==> src/rtl/rr_arbiter_4_pkg.sv <==
// Shared definitions for the four-requester round-robin arbiter:
// FSM state encodings and the {valid, index} grant code format.
package rr_arbiter_4_pkg;

    typedef enum logic [1:0] {
        ST_IDLE    = 2'd0,
        ST_GRANT   = 2'd1,
        ST_RELEASE = 2'd2
    } state_e;

    // Grant code is {valid, idx[1:0]}, matching the 4-to-2 priority encoder.
    localparam int         CODE_VLD_BIT = 2;
    localparam logic [2:0] CODE_NONE    = 3'b000;

    function automatic logic [2:0] make_code(input logic [1:0] idx);
        logic [2:0] code;
        code               = {1'b0, idx};
        code[CODE_VLD_BIT] = 1'b1;
        return code;
    endfunction

endpackage

==> src/rtl/rr_arbiter_4_pick4.sv <==
// Combinational round-robin pick: rotate the request vector so the pointer
// position sits at bit 0, take the lowest set bit, then rotate the index back.
module rr_pick4
    import rr_arbiter_4_pkg::*;
(
    input  logic [3:0] i_req,
    input  logic [1:0] i_ptr,
    output logic [3:0] o_pick,
    output logic [2:0] o_code
);

    logic [7:0] req_dbl;
    logic [3:0] req_rot;
    logic [1:0] rot_idx;
    logic       rot_vld;
    logic [1:0] idx;

    // Rotate, fixed-priority encode (lowest index wins), un-rotate.
    always_comb begin
        req_dbl = {i_req, i_req};
        req_rot = req_dbl[i_ptr +: 4];
        rot_vld = |req_rot;
        rot_idx = 2'd0;
        for (int k = 3; k >= 0; k--) begin
            if (req_rot[k]) begin
                rot_idx = 2'(k);
            end
        end
        idx    = rot_idx + i_ptr;
        o_pick = rot_vld ? (4'b0001 << idx) : 4'b0000;
        o_code = rot_vld ? make_code(idx) : CODE_NONE;
    end

endmodule

==> src/rtl/rr_arbiter_4.sv <==
// Four-requester round-robin arbiter. Holds a grant until the owner signals
// done, drops its request, or reaches the hold limit; one dead cycle separates
// successive owners. All outputs come straight from flops.
module rr_arbiter_4
    import rr_arbiter_4_pkg::*;
#(
    parameter int MAX_HOLD = 16,
    parameter int HOLD_W   = 8
) (
    input  logic       i_clk,
    input  logic       i_rst_n,
    input  logic [3:0] i_req,
    input  logic       i_done,
    output logic [3:0] o_gnt,
    output logic [2:0] o_gnt_code,
    output logic       o_busy,
    output logic       o_timeout
);

    localparam logic [HOLD_W-1:0] HOLD_LIM = HOLD_W'(MAX_HOLD);
    localparam logic [HOLD_W-1:0] HOLD_SAT = '1;
    localparam logic [HOLD_W-1:0] HOLD_ONE = HOLD_W'(1);

    state_e            state_q, state_d;
    logic [1:0]        ptr_q, ptr_d;
    logic [HOLD_W-1:0] hold_q, hold_d;
    logic [3:0]        gnt_q, gnt_d;
    logic [2:0]        code_q, code_d;
    logic              busy_q, busy_d;
    logic              timeout_q, timeout_d;

    logic [3:0]        pick_gnt;
    logic [2:0]        pick_code;
    logic [1:0]        owner_idx;
    logic              owner_req;
    logic              hold_hit;
    logic              release_now;
    logic              any_req;

    rr_pick4 u_pick (
        .i_req  (i_req),
        .i_ptr  (ptr_q),
        .o_pick (pick_gnt),
        .o_code (pick_code)
    );

    // Release conditions for the current owner, derived from registered state.
    always_comb begin
        any_req     = |i_req;
        owner_idx   = code_q[1:0];
        owner_req   = i_req[owner_idx];
        hold_hit    = (MAX_HOLD != 0) && (hold_q == HOLD_LIM);
        release_now = i_done || !owner_req || hold_hit;
    end

    // State register plus pointer, hold counter and output registers.
    always_ff @(posedge i_clk) begin
        if (!i_rst_n) begin
            state_q   <= ST_IDLE;
            ptr_q     <= 2'd0;
            hold_q    <= '0;
            gnt_q     <= 4'b0000;
            code_q    <= CODE_NONE;
            busy_q    <= 1'b0;
            timeout_q <= 1'b0;
        end else begin
            state_q   <= state_d;
            ptr_q     <= ptr_d;
            hold_q    <= hold_d;
            gnt_q     <= gnt_d;
            code_q    <= code_d;
            busy_q    <= busy_d;
            timeout_q <= timeout_d;
        end
    end

    // Next-state logic.
    always_comb begin
        state_d = state_q;
        case (state_q)
            ST_IDLE:    if (any_req) state_d = ST_GRANT;
            ST_GRANT:   if (release_now) state_d = ST_RELEASE;
            ST_RELEASE: state_d = any_req ? ST_GRANT : ST_IDLE;
            default:    state_d = ST_IDLE;
        endcase
    end

    // Next values of the registered outputs, pointer and hold counter.
    always_comb begin
        ptr_d     = ptr_q;
        hold_d    = hold_q;
        gnt_d     = gnt_q;
        code_d    = code_q;
        timeout_d = 1'b0;
        busy_d    = (state_d != ST_IDLE);
        case (state_q)
            ST_GRANT: begin
                if (release_now) begin
                    gnt_d     = 4'b0000;
                    code_d    = CODE_NONE;
                    hold_d    = '0;
                    ptr_d     = owner_idx + 2'd1;
                    // Only a pure hold-limit revoke is a timeout; done wins.
                    timeout_d = hold_hit && !i_done && owner_req;
                end else if (hold_q != HOLD_SAT) begin
                    hold_d = hold_q + HOLD_ONE;
                end
            end
            default: begin
                // IDLE and RELEASE both start a new grant from the current ptr.
                if (any_req) begin
                    gnt_d  = pick_gnt;
                    code_d = pick_code;
                    hold_d = HOLD_ONE;
                end else begin
                    gnt_d  = 4'b0000;
                    code_d = CODE_NONE;
                    hold_d = '0;
                end
            end
        endcase
    end

    assign o_gnt      = gnt_q;
    assign o_gnt_code = code_q;
    assign o_busy     = busy_q;
    assign o_timeout  = timeout_q;

endmodule

==> config.mk <==
export PLATFORM = ihp-sg13g2
export DESIGN_NAME = rr_arbiter_4
export DESIGN_NICKNAME = d
export VERILOG_FILES = /design/src/rtl/rr_arbiter_4_pkg.sv /design/src/rtl/rr_arbiter_4_pick4.sv /design/src/rtl/rr_arbiter_4.sv
export SDC_FILE = /design/constraint.sdc
export NUM_CORES = 1
export LEC_CHECK = 0
export BUFFER_PORTS_ARGS = -buffer_cell sg13g2_buf_2
export CAP_MARGIN = 20
export CORE_MARGIN = 22
export CORE_UTILIZATION = 50
export DETAILED_ROUTE_END_ITERATION = 10
export PLACE_DENSITY = 0.72
export SKIP_LAST_GASP = 1
export SLEW_MARGIN = 5
export SYNTH_ARGS = -nofsm -noshare
export SYNTH_HDL_FRONTEND = slang
export SYNTH_SLANG_ARGS = --single-unit
==> constraint.sdc <==
create_clock -name i_clk -period 1.8 [get_ports i_clk]
set_input_delay 0.27 -clock i_clk [delete_from_list [all_inputs] [get_ports i_clk]]
set_output_delay 0.27 -clock i_clk [all_outputs]
set_load 0.01 [all_outputs]
==> ihp-sg13g2_excerpts/config.mk <==
# Some lines of ihp-sg13g2/config.mk
# The design's config.mk overrides what is set with ?=.
export DONT_USE_CELLS += \
sg13g2_lgcp_1 \
sg13g2_sighold \
sg13g2_slgcp_1 \
sg13g2_dfrbp_2
export IO_PLACER_V ?= Metal2
export IO_PLACER_H ?= Metal3
export CORE_MARGIN ?= 17.5
export PLACE_DENSITY ?= 0.65
export MIN_ROUTING_LAYER    ?= Metal2
export MAX_ROUTING_LAYER    ?= Metal5
==> ihp-sg13g2_excerpts/tech.lef <==
# Some lines of ihp-sg13g2/lef/sg13g2_tech.lef
LAYER Metal1
  TYPE ROUTING ;
  DIRECTION HORIZONTAL ;
  PITCH 0.42 ;
  WIDTH 0.16 ;
END Metal1
LAYER Metal2
  TYPE ROUTING ;
  DIRECTION VERTICAL ;
  PITCH 0.48 ;
  WIDTH 0.20 ;
END Metal2
LAYER Metal3
  TYPE ROUTING ;
  DIRECTION HORIZONTAL ;
  PITCH 0.42 ;
  WIDTH 0.20 ;
END Metal3
LAYER Metal4
  TYPE ROUTING ;
  DIRECTION VERTICAL ;
  PITCH 0.48 ;
  WIDTH 0.20 ;
END Metal4
LAYER Metal5
  TYPE ROUTING ;
  DIRECTION HORIZONTAL ;
  PITCH 0.42 ;
  WIDTH 0.20 ;
END Metal5
# Some lines of ihp-sg13g2/lef/sg13g2_stdcell.lef
SITE CoreSite
  CLASS CORE ;
  SIZE 0.48 BY 3.78 ;
END CoreSite
==> ihp-sg13g2_excerpts/setRC.tcl <==
# Some lines of ihp-sg13g2/setRC.tcl
# kohm/um and pF/um, for estimates until the routed wires are extracted.
set_layer_rc -layer Metal2 -resistance 2.53519E-03 -capacitance 1.69121E-04
set_layer_rc -layer Metal3 -resistance 1.54329E-03 -capacitance 1.82832E-04
set_layer_rc -layer Metal4 -resistance 6.31424E-04 -capacitance 1.66454E-04
set_layer_rc -layer Metal5 -resistance 6.84051E-04 -capacitance 8.57431E-05
set_wire_rc -signal -resistance 2.07259E-03 -capacitance 1.73072E-04
set_wire_rc -clock -resistance 2.48603E-03 -capacitance 1.44812E-04
==> ihp-sg13g2_excerpts/cells.lib <==
/* An excerpt, not the whole library; the values are those that the flow read. It holds, for a
   selection of cell families, the type with the most instances after synthesis of the first run. It
   also covers part of the worst setup path after synthesis of the first run. Some of that path's
   arcs have their delay table, with only the index points near the path's slews and loads. Where
   several tables fit an arc's edges, the slowest sets its delay; tables that set no delay on this
   path are left out. Other cells, attributes and tables are omitted. */
/* ihp-sg13g2/lib/sg13g2_stdcell_typ_1p20V_25C.lib */
library (sg13g2_stdcell_typ_1p20V_25C) {
  delay_model : table_lookup;
  capacitive_load_unit (1,pf);
  leakage_power_unit : "1pW";
  time_unit : "1ns";
  voltage_unit : "1V";
  nom_temperature : 25;
  nom_voltage : 1.2;
  operating_conditions (sg13g2_stdcell_typ_1p20V_25C) {
    process : 1;
    temperature : 25;
    voltage : 1.2;
  }
  lu_table_template (TIMING_DELAY_7x7ds1) {
    variable_1 : input_net_transition;
    variable_2 : total_output_net_capacitance;
  }
  cell (sg13g2_a21oi_1) {
    area : 9.072;
    cell_leakage_power : 114.477;
    pin (Y) {
      direction : "output";
      function : "!((A1*A2)+B1)";
      max_capacitance : 0.3;
    }
    pin (A1) {
      direction : "input";
      capacitance : 0.00301392;
      rise_capacitance : 0.00298592;
      fall_capacitance : 0.00304192;
    }
    pin (A2) {
      direction : "input";
      capacitance : 0.00304949;
      rise_capacitance : 0.00309582;
      fall_capacitance : 0.00300316;
    }
    pin (B1) {
      direction : "input";
      capacitance : 0.00287829;
      rise_capacitance : 0.0029488;
      fall_capacitance : 0.00280779;
    }
  }
  cell (sg13g2_and2_1) {
    area : 9.072;
    pin (X) {
      direction : "output";
      function : "(A*B)";
      max_capacitance : 0.3;
      timing () {
        related_pin : "A";
        timing_sense : positive_unate;
        timing_type : combinational;
        cell_rise (TIMING_DELAY_7x7ds1) {
          index_1 ("0.0186, 0.0966");
          index_2 ("0.001, 0.0234");
          values ( \
            "0.0662975, 0.135082", \
            "0.0984872, 0.168245" \
          );
        }
      }
    }
    pin (A) {
      direction : "input";
      capacitance : 0.00254256;
      rise_capacitance : 0.00254437;
      fall_capacitance : 0.00254074;
    }
    pin (B) {
      direction : "input";
      capacitance : 0.00253612;
      rise_capacitance : 0.0025895;
      fall_capacitance : 0.00248274;
    }
  }
  cell (sg13g2_buf_8) {
    area : 23.5872;
    pin (X) {
      direction : "output";
      function : "A";
      max_capacitance : 2.4;
      timing () {
        related_pin : "A";
        timing_sense : positive_unate;
        timing_type : combinational;
        cell_rise (TIMING_DELAY_7x7ds1) {
          index_1 ("0.0186, 0.0966, 0.174");
          index_2 ("0.001, 0.1872");
          values ( \
            "0.0558704, 0.128711", \
            "0.0936785, 0.167695", \
            "0.118276, 0.194256" \
          );
        }
      }
    }
    pin (A) {
      direction : "input";
      capacitance : 0.00856578;
      rise_capacitance : 0.00870885;
      fall_capacitance : 0.00842272;
    }
  }
  cell (sg13g2_dfrbpq_1) {
    area : 48.9888;
    cell_leakage_power : 510.516;
    pin (Q) {
      direction : "output";
      function : "IQ";
      max_capacitance : 0.3;
    }
    pin (CLK) {
      direction : "input";
      capacitance : 0.00276968;
      rise_capacitance : 0.00296935;
      fall_capacitance : 0.00253673;
    }
    pin (D) {
      direction : "input";
      capacitance : 0.00141962;
      rise_capacitance : 0.00140953;
      fall_capacitance : 0.00142972;
    }
    pin (RESET_B) {
      direction : "input";
      capacitance : 0.00508666;
      rise_capacitance : 0.00509659;
      fall_capacitance : 0.00507838;
    }
    ff (IQ,IQN) {
      clear : "RESET_B'";
      clocked_on : "CLK";
      next_state : "D";
    }
  }
  cell (sg13g2_mux4_1) {
    area : 38.1024;
    pin (X) {
      direction : "output";
      function : "(A0*(!S0*!S1))+(A1*(S0*!S1))+(A2*(!S0*S1))+(A3*(S0*S1))";
      max_capacitance : 0.3;
      timing () {
        related_pin : "A0";
        timing_sense : positive_unate;
        timing_type : combinational;
        cell_rise (TIMING_DELAY_7x7ds1) {
          index_1 ("0.0186, 0.0966, 0.174");
          index_2 ("0.001, 0.0234, 0.039");
          values ( \
            "0.137493, 0.217175, 0.262142", \
            "0.170446, 0.250263, 0.295247", \
            "0.198003, 0.278768, 0.323773" \
          );
        }
      }
    }
    pin (A0) {
      direction : "input";
      capacitance : 0.0027824;
      rise_capacitance : 0.00282588;
      fall_capacitance : 0.00273892;
    }
    pin (A1) {
      direction : "input";
      capacitance : 0.00275974;
      rise_capacitance : 0.00280055;
      fall_capacitance : 0.00271894;
    }
    pin (A2) {
      direction : "input";
      capacitance : 0.00278105;
      rise_capacitance : 0.0028228;
      fall_capacitance : 0.0027393;
    }
    pin (A3) {
      direction : "input";
      capacitance : 0.00284281;
      rise_capacitance : 0.00288339;
      fall_capacitance : 0.00280222;
    }
    pin (S0) {
      direction : "input";
      capacitance : 0.00824878;
      rise_capacitance : 0.00983066;
      fall_capacitance : 0.0066669;
    }
    pin (S1) {
      direction : "input";
      capacitance : 0.00501805;
      rise_capacitance : 0.0050733;
      fall_capacitance : 0.0049628;
    }
  }
  cell (sg13g2_nand2_1) {
    area : 7.2576;
    cell_leakage_power : 81.2456;
    pin (Y) {
      direction : "output";
      function : "!(A*B)";
      max_capacitance : 0.3;
      timing () {
        related_pin : "B";
        timing_sense : negative_unate;
        timing_type : combinational;
        cell_fall (TIMING_DELAY_7x7ds1) {
          index_1 ("0.0186, 0.0966");
          index_2 ("0.001, 0.0234, 0.039");
          values ( \
            "0.0350609, 0.128175, 0.191859", \
            "0.0596944, 0.16506, 0.229528" \
          );
        }
      }
    }
    pin (A) {
      direction : "input";
      capacitance : 0.00288593;
      rise_capacitance : 0.00292764;
      fall_capacitance : 0.00284422;
    }
    pin (B) {
      direction : "input";
      capacitance : 0.00297812;
      rise_capacitance : 0.00309603;
      fall_capacitance : 0.0028602;
    }
  }
  cell (sg13g2_nor2_1) {
    area : 7.2576;
    cell_leakage_power : 82.9235;
    pin (Y) {
      direction : "output";
      function : "!(A+B)";
      max_capacitance : 0.3;
    }
    pin (A) {
      direction : "input";
      capacitance : 0.00304068;
      rise_capacitance : 0.00301218;
      fall_capacitance : 0.00306918;
    }
    pin (B) {
      direction : "input";
      capacitance : 0.00291906;
      rise_capacitance : 0.00299277;
      fall_capacitance : 0.00284534;
    }
  }
  cell (sg13g2_o21ai_1) {
    area : 9.072;
    cell_leakage_power : 126.64;
    pin (Y) {
      direction : "output";
      function : "!((A1+A2)*B1)";
      max_capacitance : 0.3;
      timing () {
        related_pin : "B1";
        timing_sense : negative_unate;
        timing_type : combinational;
        when : "(!A1 * A2)";
        cell_rise (TIMING_DELAY_7x7ds1) {
          index_1 ("0.0186, 0.0966");
          index_2 ("0.001, 0.0234, 0.039");
          values ( \
            "0.0262113, 0.103863, 0.156151", \
            "0.049992, 0.147256, 0.200681" \
          );
        }
      }
    }
    pin (A1) {
      direction : "input";
      capacitance : 0.00337155;
      rise_capacitance : 0.00346418;
      fall_capacitance : 0.00327892;
    }
    pin (A2) {
      direction : "input";
      capacitance : 0.0033406;
      rise_capacitance : 0.00352754;
      fall_capacitance : 0.00315366;
    }
    pin (B1) {
      direction : "input";
      capacitance : 0.00320963;
      rise_capacitance : 0.00329962;
      fall_capacitance : 0.00311964;
    }
  }
}
# == The excerpt's cells in the synthesized netlist of the first run ==
# synth_cell_usage
cell,count,area_um2
dfrbpq_1,21,1028.8
o21ai_1,19,172.4
nor2_1,14,101.6
a21oi_1,12,108.9
nand2_1,12,87.1
and2_1,5,45.4
mux4_1,1,38.1
buf_8,1,23.6
other types (19),53,522.5
total,138,2128.3

# == Cell delays on the worst setup path before layout of the first run ==
# Ideal clock, no wire load.
# synth_path_start
path_kind,input port to flip-flop
input_arrival_ns,0.2700
# synth_path_arcs
cell,arc,edges,in_slew_ns,fanout,load_cap_pF,arc_delay_ns
buf_8,A -> X,rise -> rise,0.0000,9,0.0278,0.0573
mux4_1,A0 -> X,rise -> rise,0.0265,3,0.0082,0.1665
and4_1,D -> X,rise -> rise,0.0563,3,0.0112,0.1908
and2_1,A -> X,rise -> rise,0.0710,1,0.0039,0.0968
buf_4,A -> X,rise -> rise,0.0317,7,0.0209,0.0942
nand2_1,B -> Y,rise -> fall,0.0385,1,0.0031,0.0504
o21ai_1,B1 -> Y,fall -> rise,0.0501,1,0.0014,0.0374
# synth_capture
arrival_ns,0.9634
t_required_ns,1.6721
setup_slack_ns,0.7087

==> reports/qor.yml, run 1 <==
drv_fanout: 0
synth_area_leaders: "dfrbpq_1 (48%), o21ai_1 (8.1%), a21oi_1 (5.1%), nor2_1 (4.8%), nand2_1 (4.1%)"
grt_busiest_layer: "Metal2"
synthToLayoutAreaGrowth_pct: 14.8
ys_types: 27
arrival_ps: 1290
cp_data_required_time_ps: 1880
cts_tree: "done"
holdPathEnd: "state_q[1]$_SDFF_PN0_"
use_metal2_pct: 13.4
portBuffers: 15
clock_latency_ps: 200
grt_pass1_wl_um: 6260
antenna_cells: 0
post-cts-setup-buffers: 0
antenna_found_initial: 0
drv_slew: 0
use_metal4_pct: 0
final_nets: 187
slew_headroom_pct: 87.5
grtUsageTotal_pct: 4.75
grt_pass1_vias: 1033
fin_skew_ps: 4.02
synth_cells: 138
row_count: 17
synth.cells.most_frequent: "dfrbpq_1 (21), o21ai_1 (19), nor2_1 (14), a21oi_1 (12), nand2_1 (12)"
fmax_ghz: 0.827
syn-cell-area_um2: 2130
seq_area_frac_synth_pct: 48.3
route.antenna.remaining_nets: 0
status: "finished clean"
cp-start-kind: "register"
drt_iter0_markers: 46
critPathSlowestCell: "nand4_1"
tap_cells: 0
ys_ff_latch: 21
min_period_ps: 1210
use_metal3_pct: 6.48
synth-main-ff-cell: "dfrbpq_1"
ff2ff_path_depth: 5
worstMarginPinSlew_ps: 314
hp-class: "primary input to register"
cts.clk_slew.worst_paths_ps: 60
whs_path_depth: 2
r2r-end: "hold_q[0]$_SDFFE_PN0P_"
period_share_pct: 67.2
power_leakage_nw: 110
crit_start: "hold_q[6]$_SDFFE_PN0P_"
setup_viol: 0
pin_count: 16
fp.dieW_um: 109
hold_viol: 0
power.density_nw_per_um2: 380
drc_errors: 0
r2r_slack_ps: 590
drive_gt1_share_pct: 12.7
wirelength_um: 3670
grt_start_max_net_pins: 9
avgRoutedWirePerCell_um: 20.2
vdd_drop_max_mv: 1.73
crit_path_end_kind: "register"
worstHoldStart: "i_rst_n"
rsz0062_at_grt: "no"
hold_ws_ps: 257
synth_top_area_cell: "dfrbpq_1"
hpwl_um: 2880
synth_most_common_cell: "dfrbpq_1"
stdcell_area_um2: 2440
yosys_warnings: 1
grt-ovfl-total: 0
cp_slowest_stage_delay_ps: 320
core_um2: 4160
clock_path_buffers: 2
drv_cap: 0
die_area_um2: 11900
cts_sinks: 21
syn_avg_cell_area_um2: 15.4
criticalPathCategory: "register to register"
numCtsBuffers: 5
synth.top_cell.area_share_pct: 48.3
ctsResizeCount: 0
n_fill_cell: 255
ctsHtreeMaxLevel: 2
fp.dieH_um: 109
placed_area_um2: 2380
postCtsHoldBufs: 0
start_util_pct: 51.1
cts-root-buf: "buf_2"
seqCellArea_um2: 1030
vias: 992
gp_congestion: 0.489
multi_input_area_um2: 982
fin_setup_tns_ps: 0
crit_chain: "nor4_2 -> nand4_1 -> nand2_2 -> buf_1 -> o21ai_1"
r2r_start: "hold_q[6]$_SDFFE_PN0P_"
crit_fanout: 8
drt-pass1-iter-count: 4
viasPerCell: 5.48
## flip-flops by register name (all words and copies together) (netlist names)
name and cells:
hold_q 8, o_gnt 4, o_gnt_code 3, ptr_q 2, state_q 2, o_busy 1
o_timeout 1
## worst max-delay path by stage
stage	end	slack (ps)
floorplan	o_gnt_code[1]$_SDFFE_PN0P_	710
global placement	hold_q[0]$_SDFFE_PN0P_	500
detailed placement	hold_q[5]$_SDFFE_PN0P_	460
CTS	hold_q[0]$_SDFFE_PN0P_	590
global route	ptr_q[0]$_SDFFE_PN0P_	430
finish	hold_q[0]$_SDFFE_PN0P_	590
## area by class of cell
class	instances	area share, %
Multi-Input combinational cell	102	40.2
Clock inverter	3	0.668
Clock buffer	5	1.86
Inverter	10	2.23
Tie cell	21	6.24
Timing Repair Buffer	19	6.76
Sequential cell	21	42.1
## cell families after synthesis
logic type / count (synthesis) / share of synthesized area [%]
and+or+nand+nor: 67 / 29.2
AOI/OAI and AO/OA: 33 / 14.5
DFF: 21 / 48.3
buffers and inverters: 14 / 5.20
xor gates and xnor gates: 1 / 0.682
muxes: 1 / 1.79
other: 1 / 0.341
## routing by layer
metal	part of all wire [%]	wire length, um	up-vias
Metal1	-	-	553
Metal5	0	0	-
Metal4	2.1	78	0
Metal3	40	1450	16
Metal2	58	2130	423
## metrics by stage
step                      setup slack (ps)  total power (W)  util (%)  instances
after floorplan                        709         0.000745         -        158
after global placement                 501         0.000776      57.2        173
after detailed placement               457         0.000779      57.2        173
after CTS                              590         0.000936      58.7        181
after global routing                   433         0.000970      58.7        181
final                                  591         0.000929      58.7        181
## critical path: cells and delay by family (launching register included)
kind / cells / cell delay (ps)
AOI/OAI and AO/OA: 1 / 90
buffers and inverters: 1 / 180
DFF: 1 / 240
and+or+nand+nor: 3 / 580
## placed cells by master (no fill, tap or decap), types with 2 or more instances in the layout
| master | netlist | routed |
|---|---|---|
| dfrbpq_1 | 21 | 21 |
| tiehi | 1 | 21 |
| buf_2 | 2 | 20 |
| o21ai_1 | 19 | 19 |
| nor2_1 | 14 | 14 |
| inv_1 | 10 | 13 |
| a21oi_1 | 12 | 12 |
| nand2_1 | 12 | 12 |
| nand3_1 | 8 | 8 |
| and2_1 | 5 | 5 |
| nand2b_1 | 5 | 5 |
| nor2b_1 | 5 | 5 |
| and3_1 | 4 | 4 |
| nor3_1 | 4 | 4 |
| buf_1 | 0 | 4 |
| and4_1 | 3 | 3 |
| or2_1 | 2 | 2 |
## report_power, final
part           internal [W]   total, W  switching (W)
clock network     0.0000605   0.000161       0.000100
registers          0.000656   0.000671      0.0000142
logic             0.0000421  0.0000971      0.0000550
total              0.000759   0.000929       0.000170
(Power assumes the default switching activity.)
==> run 2, diff against run 1 <==
--- a/config.mk
+++ b/config.mk
@@ -5,12 +5,13 @@
 export SDC_FILE = /design/constraint.sdc
 export NUM_CORES = 1
 export LEC_CHECK = 0
+export ABC_AREA = 1
 export BUFFER_PORTS_ARGS = -buffer_cell sg13g2_buf_2
 export CAP_MARGIN = 20
 export CORE_MARGIN = 22
 export CORE_UTILIZATION = 50
 export DETAILED_ROUTE_END_ITERATION = 10
-export PLACE_DENSITY = 0.72
+export PLACE_DENSITY = 0.75
 export SKIP_LAST_GASP = 1
 export SLEW_MARGIN = 5
 export SYNTH_ARGS = -nofsm -noshare
==> constraint.sdc (replaced) <==
create_clock -name i_clk -period 1.1 [get_ports i_clk]
set_input_delay 0.165 -clock i_clk [delete_from_list [all_inputs] [get_ports i_clk]]
set_output_delay 0.165 -clock i_clk [all_outputs]
set_load 0.01 [all_outputs]
==> reports/qor.yml, run 2 <==
p_int_w: 0.00139  # was 0.000759 W
grt_pass1_vias: 1114  # was 1,033
cp-start-kind: "register"  # unchanged
utilization_pct: 71.7  # was 58.7%
fmax_ghz: 0.876  # was 0.827 GHz
syn-cell-area_um2: 2090  # was 2130 um^2
synth_most_common_cell: "nand2_1"  # was dfrbpq_1
clock_path_buffers: 2  # unchanged
rsz0062_at_grt: "yes"  # was no
syn_avg_cell_area_um2: 13.8  # was 15.4 um^2
drt-pass1-iter-count: 4  # unchanged
worstHoldStart: "i_rst_n"  # unchanged
fp.dieW_um: 109  # about the same
seq_area_frac_synth_pct: 49.1  # was 48.3%
antenna_cells: 0  # unchanged
grt_pass1_wl_um: 6370  # was 6260 um
tap_cells: 0  # unchanged
synth.top_cell.area_share_pct: 49.1  # was 48.3%
period_share_pct: 104  # was 67.2%
arrival_ps: 1210  # was 1290 ps
drv_slew: 0  # unchanged
fin_setup_tns_ps: -148  # was 0 ps
clkPwrFrac_pct: 14.6  # was 17.3%
p_seq_share_pct: 62.8  # was 72.2%
synth_top_area_cell: "dfrbpq_1"  # unchanged
setup_viol: 8  # was 0
power_leakage_nw: 81.4  # was 110 nW
layout_common_cells: "nand2_1 (28), buf_2 (23), buf_1 (23)"  # was dfrbpq_1 (21), tiehi (21), buf_2 (20)
die_area_um2: 11800  # was 11,900 um^2
ctsHtreeMaxLevel: 2  # unchanged
synthToLayoutAreaGrowth_pct: 33.3  # was 14.8%
grtUsageTotal_pct: 4.75  # about the same
r2r_slack_ps: -40  # was 590 ps
cts-root-buf: "buf_2"  # unchanged
ys_types: 20  # was 27
cts_tree: "done"  # unchanged
min_period_ps: 1140  # was 1210 ps
crit_chain: "inv_2 -> nand2_1 -> nand3_1 -> nand2_2 -> nand2b_1 -> nand2_2 -> nand3_1 -> buf_4 -> nand3_1 -> buf_1 -> o21ai_1"  # was nor4_2 -> nand4_1 -> nand2_2 -> buf_1 -> o21ai_1
dp_slack_ps: -33.6  # was 457 ps
pin_count: 16  # unchanged
row_count: 16  # was 17
synth.cells.most_frequent: "nand2_1 (42), dfrbpq_1 (21), nor2_1 (16), inv_1 (14), nand3_1 (12)"  # was dfrbpq_1 (21), o21ai_1 (19), nor2_1 (14), a21oi_1 (12), nand2_1 (12)
violations: "setup timing"
drv_fanout: 0  # unchanged
p_comb_share_pct: 22.6  # was 10.5%
fp.dieH_um: 109  # about the same
power.total_w: 0.00183  # was 0.000929 W
crit_fanout: 5  # was 8
switching_share_pct: 23.8  # was 18.3%
clock_latency_ps: 200  # about the same
drt_iter0_markers: 57  # was 46
worstMarginPinSlew_ps: 265  # was 314 ps
criticalPathCategory: "register to register"  # unchanged
path_delay_family: "simple AND/OR/NAND/NOR gates"  # unchanged
slew_headroom_pct: 89.4  # was 87.5%
largest_reg_flops: 8  # unchanged
grt_start_max_net_pins: 8  # was 9
drc_errors: 0  # unchanged
synth-main-ff-cell: "dfrbpq_1"  # unchanged
ff2ff_path_depth: 11  # was 5
cp_data_required_time_ps: 1170  # was 1880 ps
cts.clk_slew.worst_paths_ps: 70  # was 60 ps
hp-class: "primary input to register"  # unchanged
hold_viol: 0  # unchanged
synth_area_leaders: "dfrbpq_1 (49%), nand2_1 (15%), nor2_1 (5.5%), nand3_1 (5.2%), inv_1 (3.6%)"  # was dfrbpq_1 (48%), o21ai_1 (8.1%), a21oi_1 (5.1%), nor2_1 (4.8%), nand2_1 (4.1%)
gp_congestion: 0.492  # was 0.489
numCtsBuffers: 5  # unchanged
wirelength_um: 3990  # was 3670 um
final_nets: 230  # was 187
cp_slowest_stage_delay_ps: 220  # was 320 ps
route.antenna.remaining_nets: 0  # unchanged
worst-path-buf-inv: 3  # was 1
crit_path_end_kind: "register"  # unchanged
vdd_drop_max_mv: 8.27  # was 1.73 mV
avgRoutedWirePerCell_um: 17.8  # was 20.2 um
fin_ws_ps: -40.9  # was 591 ps
layout_commonest_cell: "nand2_1"
power.density_nw_per_um2: 655  # was 380 nW/um^2
cts_sinks: 21  # unchanged
hpwl_um: 3030  # was 2880 um
drive_gt1_share_pct: 29.5  # was 12.7%
start_util_pct: 53.8  # was 51.1%
critPathSlowestCell: "dfrbpq_2"  # was nand4_1
viasPerCell: 5.11  # was 5.48
p_switching_w: 0.000436  # was 0.000170 W
r2r-end: "o_gnt_code[0]$_SDFFE_PN0P_"  # was hold_q[0]$_SDFFE_PN0P_
grt-ovfl-total: 0  # unchanged
path_common_cell: "nand3_1"
fin_skew_ps: 10.4  # was 4.02 ps
antenna_found_initial: 0  # unchanged
holdPathEnd: "ptr_q[1]$_SDFFE_PN0P_"  # was state_q[1]$_SDFF_PN0_
portBuffers: 15  # unchanged
multi_input_area_um2: 1030  # was 982 um^2
yosys_warnings: 1  # unchanged
synth_cells: 152  # was 138
vias: 1145  # was 992
top_register: "hold_q"  # unchanged
status: "finished with violations"  # was finished clean
drv_cap: 0  # unchanged
seqCellArea_um2: 1040  # was 1030 um^2
r2r_start: "ptr_q[0]$_SDFFE_PN0P_"  # was hold_q[6]$_SDFFE_PN0P_
core_um2: 3890  # was 4160 um^2
whs_path_depth: 3  # was 2
n_fill_cell: 198  # was 255
ys_ff_latch: 21  # unchanged
==> run 2: cell count changes in the layout (fill, tap and decap cells not counted), sizes merged, moves of 5 or more <==
cell,previous run,this run
a21oi,12,7
buf,24,49
inv,13,23
nand2,13,44
nor2,14,19
nor2b,5,0
o21ai,19,8
==> run 2: worst max path at each step <==
stage | start | to | depth (start not counted)
floorplan | o_gnt_code[0]$_SDFFE_PN0P_ | hold_q[3]$_SDFFE_PN0P_ | 9
global placement | ptr_q[0]$_SDFFE_PN0P_ | o_gnt[2]$_SDFFE_PN0P_ | 12
detailed placement | ptr_q[0]$_SDFFE_PN0P_ | o_gnt[0]$_SDFFE_PN0P_ | 10
CTS | ptr_q[0]$_SDFFE_PN0P_ | o_gnt_code[0]$_SDFFE_PN0P_ | 11
global route | hold_q[2]$_SDFFE_PN0P_ | hold_q[0]$_SDFFE_PN0P_ | 10
finish | ptr_q[0]$_SDFFE_PN0P_ | o_gnt_code[0]$_SDFFE_PN0P_ | 11
==> run 2: logic make-up (layout without fill, tap and decap cells) <==
| logic type | count (synthesis) | in the layout | share of synthesized area [%] |
|---|---|---|---|
| and+or+nand+nor | 92 | 92 | 36.3 |
| other | 1 | 21 | 0.347 |
| xor gates and xnor gates | 2 | 2 | 1.39 |
| buffers and inverters | 20 | 72 | 5.72 |
| DFF | 21 | 21 | 49.1 |
| AOI/OAI and AO/OA | 16 | 16 | 7.11 |
==> run 2: metrics by stage <==
step / cell area (um^2) / instances / hold WS, ps
after global routing: 2790 / 224 / 155
after global placement: 2490 / 202 / 285
after detailed placement: 2490 / 202 / 291
after floorplan: 2240 / 172 / 252
final: 2790 / 224 / 158
after CTS: 2600 / 212 / 150
==> run 2: routing by layer <==
metal   part of all wire (%)  wire length (um)  up-vias  track usage, %
Metal1                     -                 -      622               -
Metal3                    44              1770       23            7.73
Metal5                     0                 0        -               0
Metal4                   3.6               142        0               0
Metal2                    52              2080      500            11.7
==> run 2: what timing repair did <==
| item | in CTS | in global routing |
|---|---|---|
| pin swaps | 1 | 14 |
| setup buffers | 3 | 13 |
| hold buffers | 0 | 0 |
| endpoints found under the setup margin | 9 | 18 |
| resized for setup | 7 | 27 |
==> run 2: final cells by class <==
type	instances	share of cell area (%)
clock inverters	3	0.585
repair buffers	44	13.7
multi-input cells	110	36.9
inverters	20	4.49
flip-flops and latches	21	37.3
clock buffers	5	1.63
tie cells	21	5.46
==> run 2: worst min-delay path, cell delays in order <==
cell,delay [ps]
buf_2,80
o21ai_1,40
a21oi_1,30
==> run 2: power groups by stage <==
stage | Combinational (W) | Sequential, W | Clock (W)
2_1_floorplan | 0.000195 | 0.00117 | 0
3_3_place_gp | 0.000324 | 0.00116 | 0
5_1_grt | 0.000468 | 0.00115 | 0.000307
4_1_cts | 0.000357 | 0.00115 | 0.000274
6_report | 0.000414 | 0.00115 | 0.000266
3_5_place_dp | 0.000332 | 0.00116 | 0
==> run 3, diff against run 2 <==
--- a/config.mk
+++ b/config.mk
@@ -6,7 +6,7 @@
 export NUM_CORES = 1
 export LEC_CHECK = 0
 export ABC_AREA = 1
-export BUFFER_PORTS_ARGS = -buffer_cell sg13g2_buf_2
+export BUFFER_PORTS_ARGS = -buffer_cell sg13g2_buf_1
 export CAP_MARGIN = 20
 export CORE_MARGIN = 22
 export CORE_UTILIZATION = 50
@@ -17,3 +17,4 @@
 export SYNTH_ARGS = -nofsm -noshare
 export SYNTH_HDL_FRONTEND = slang
 export SYNTH_SLANG_ARGS = --single-unit
+export TNS_END_PERCENT = 20
==> reports/qor.yml, run 3 (same netlist as run 2, synthesis figures left out) <==
arrival_ps: 1290  # was 1210 ps
vias: 1177  # was 1,145
fmax_ghz: 0.833  # was 0.876 GHz
row_count: 16  # unchanged
placed_area_um2: 2450  # was 2490 um^2
grt-ovfl-total: 0  # unchanged
power_leakage_nw: 84.2  # was 81.4 nW
largest_reg_flops: 8  # unchanged
postCtsHoldBufs: 0  # unchanged
hpwl_um: 3060  # was 3030 um
grtUsageTotal_pct: 5.04  # was 4.75%
clock_path_buffers: 2  # unchanged
cp-start-kind: "register"  # unchanged
status: "finished with violations"  # unchanged
grt_start_max_net_pins: 7  # was 8
portBuffers: 15  # unchanged
drive_gt1_share_pct: 17.6  # was 29.5%
drc_errors: 0  # unchanged
ctsHtreeMaxLevel: 2  # unchanged
cp_data_required_time_ps: 1190  # was 1170 ps
gp_congestion: 0.488  # was 0.492
antenna_cells: 0  # unchanged
period_share_pct: 109  # was 104%
layout_common_cells: "buf_1 (37), nand2_1 (34), tiehi (21)"  # was nand2_1 (28), buf_2 (23), buf_1 (23)
cts_sinks: 21  # unchanged
avgRoutedWirePerCell_um: 19.2  # was 17.8 um
whs_path_depth: 3  # unchanged
min_period_ps: 1200  # was 1140 ps
vdd_drop_max_mv: 5.49  # was 8.27 mV
dp_cells: 201  # was 202
ff2ff_path_depth: 10  # was 11
r2r_start: "ptr_q[0]$_SDFFE_PN0P_"  # unchanged
layout_commonest_cell: "buf_1"  # was nand2_1
pin_count: 16  # unchanged
r2r_slack_ps: -100  # was -40 ps
slew_headroom_pct: 91.9  # was 89.4%
grt_pass1_vias: 1127  # was 1,114
cts_tree: "done"  # unchanged
hp-class: "primary input to register"  # unchanged
stdcell_area_um2: 2700  # was 2790 um^2
core_um2: 3890  # unchanged
final_nets: 228  # was 230
worstMarginPinSlew_ps: 202  # was 265 ps
criticalPathCategory: "register to register"  # unchanged
tap_cells: 0  # unchanged
top_register: "hold_q"  # unchanged
numCtsBuffers: 5  # unchanged
viasPerCell: 5.30  # was 5.11
wirelength_um: 4270  # was 3990 um
fp.dieH_um: 109  # unchanged
die_area_um2: 11800  # unchanged
cts-root-buf: "buf_2"  # unchanged
power.density_nw_per_um2: 670  # was 655 nW/um^2
r2r-end: "o_gnt[2]$_SDFFE_PN0P_"  # was o_gnt_code[0]$_SDFFE_PN0P_
drv_slew: 0  # unchanged
antenna_found_initial: 0  # unchanged
start_util_pct: 53.8  # unchanged
synthToLayoutAreaGrowth_pct: 28.9  # was 33.3%
drv_cap: 0  # unchanged
drt-pass1-iter-count: 4  # unchanged
hold_viol: 0  # unchanged
drt_iter0_markers: 58  # was 57
holdPathEnd: "hold_q[0]$_SDFFE_PN0P_"  # was ptr_q[1]$_SDFFE_PN0P_
violations: "setup timing"  # unchanged
drv_fanout: 0  # unchanged
fp.dieW_um: 109  # unchanged
worstHoldStart: "i_rst_n"  # unchanged
grt_pass1_wl_um: 6570  # was 6370 um
rsz0062_at_grt: "yes"  # unchanged
cts.clk_slew.worst_paths_ps: 70  # about the same
fin_skew_ps: 13.8  # was 10.4 ps
crit_fanout: 6  # was 5
fin_ws_ps: -101  # was -40.9 ps
crit_path_end_kind: "register"  # unchanged
fin_setup_tns_ps: -481  # was -148 ps
route.antenna.remaining_nets: 0  # unchanged
n_fill_cell: 208  # was 198
instances_no_fill: 222  # was 224
utilization_pct: 69.4  # was 71.7%
clock_latency_ps: 210  # was 200 ps
setup_viol: 10  # was 8
==> run 3: cell types whose count changed in the layout (fill, tap and decap cells not counted) <==
cell / previous run / this run
nand2_1: 28 / 34
nor4_1: 1 / 2
nor4_2: 1 / 0
a21oi_2: 2 / 1
buf_2: 23 / 7
nand2_2: 16 / 10
dfrbpq_1: 15 / 16
buf_1: 23 / 37
dfrbpq_2: 6 / 5
nor2_1: 13 / 15
a21oi_1: 5 / 6
nor2_2: 6 / 4
==> run 3: worst max-delay path: stages, from the launching register on <==
cell      delay, ps
dfrbpq_2        250
inv_4            50
nand2_1          50
nand3_1         120
o21ai_1         110
nand3_1         130
buf_4           110
buf_4            70
a21oi_2          80
nand2_1          70
nand2_1          40
==> run 3: per-stage QoR <==
step | hold WS, ps | setup WS, ps | total power (W)
final | 142 | -101 | 0.00181
after global routing | 122 | -211 | 0.00190
after CTS | 133 | -21.0 | 0.00176
after detailed placement | 287 | -58.2 | 0.00147
after global placement | 285 | -21.0 | 0.00147
after floorplan | 252 | 63.9 | 0.00136
==> run 3: power by group <==
group          switching (W)  internal [W]
clock network       0.000176     0.0000992
registers          0.0000318       0.00112
logic               0.000233      0.000151
==> run 3: repair_timing <==
item                                    4_1_cts  5_1_grt
endpoints found under the setup margin       13       18
gates cloned                                  0        0
pin swaps                                     8        6
gates resized for setup                      13        7
setup buffers                                 6        8
==> run 3: routing by layer <==
layer	wire length, um	vias to the layer above	share of wire, %	GRT usage, %
Metal5	0	-	0	0
Metal4	156	0	3.7	0
Metal3	1760	50	41	7.76
Metal2	2350	507	55	13.1
Metal1	-	620	-	-
==> run 3: layout make-up <==
type / count / area (um^2) / area share (%)
flip-flops and latches: 21 / 1040 / 38.4
multi-input cells: 110 / 983 / 36.4
repair buffers: 42 / 339 / 12.6
tie cells: 21 / 152 / 5.65
inverters: 20 / 125 / 4.64
clock buffers: 5 / 45.4 / 1.68
clock inverters: 3 / 16.3 / 0.605
==> run 3: worst max path at each step <==
stage	start	depth (start not counted)	slack [ps]	to
after floorplan	o_gnt_code[0]$_SDFFE_PN0P_	9	60	hold_q[3]$_SDFFE_PN0P_
after detailed placement	i_req[2]	10	-60	o_gnt[2]$_SDFFE_PN0P_
after CTS	ptr_q[0]$_SDFFE_PN0P_	11	-20	o_gnt[2]$_SDFFE_PN0P_
after global placement	i_req[2]	10	-20	o_gnt[2]$_SDFFE_PN0P_
after global routing	ptr_q[0]$_SDFFE_PN0P_	10	-210	o_gnt[3]$_SDFFE_PN0P_
final	ptr_q[0]$_SDFFE_PN0P_	10	-100	o_gnt[2]$_SDFFE_PN0P_
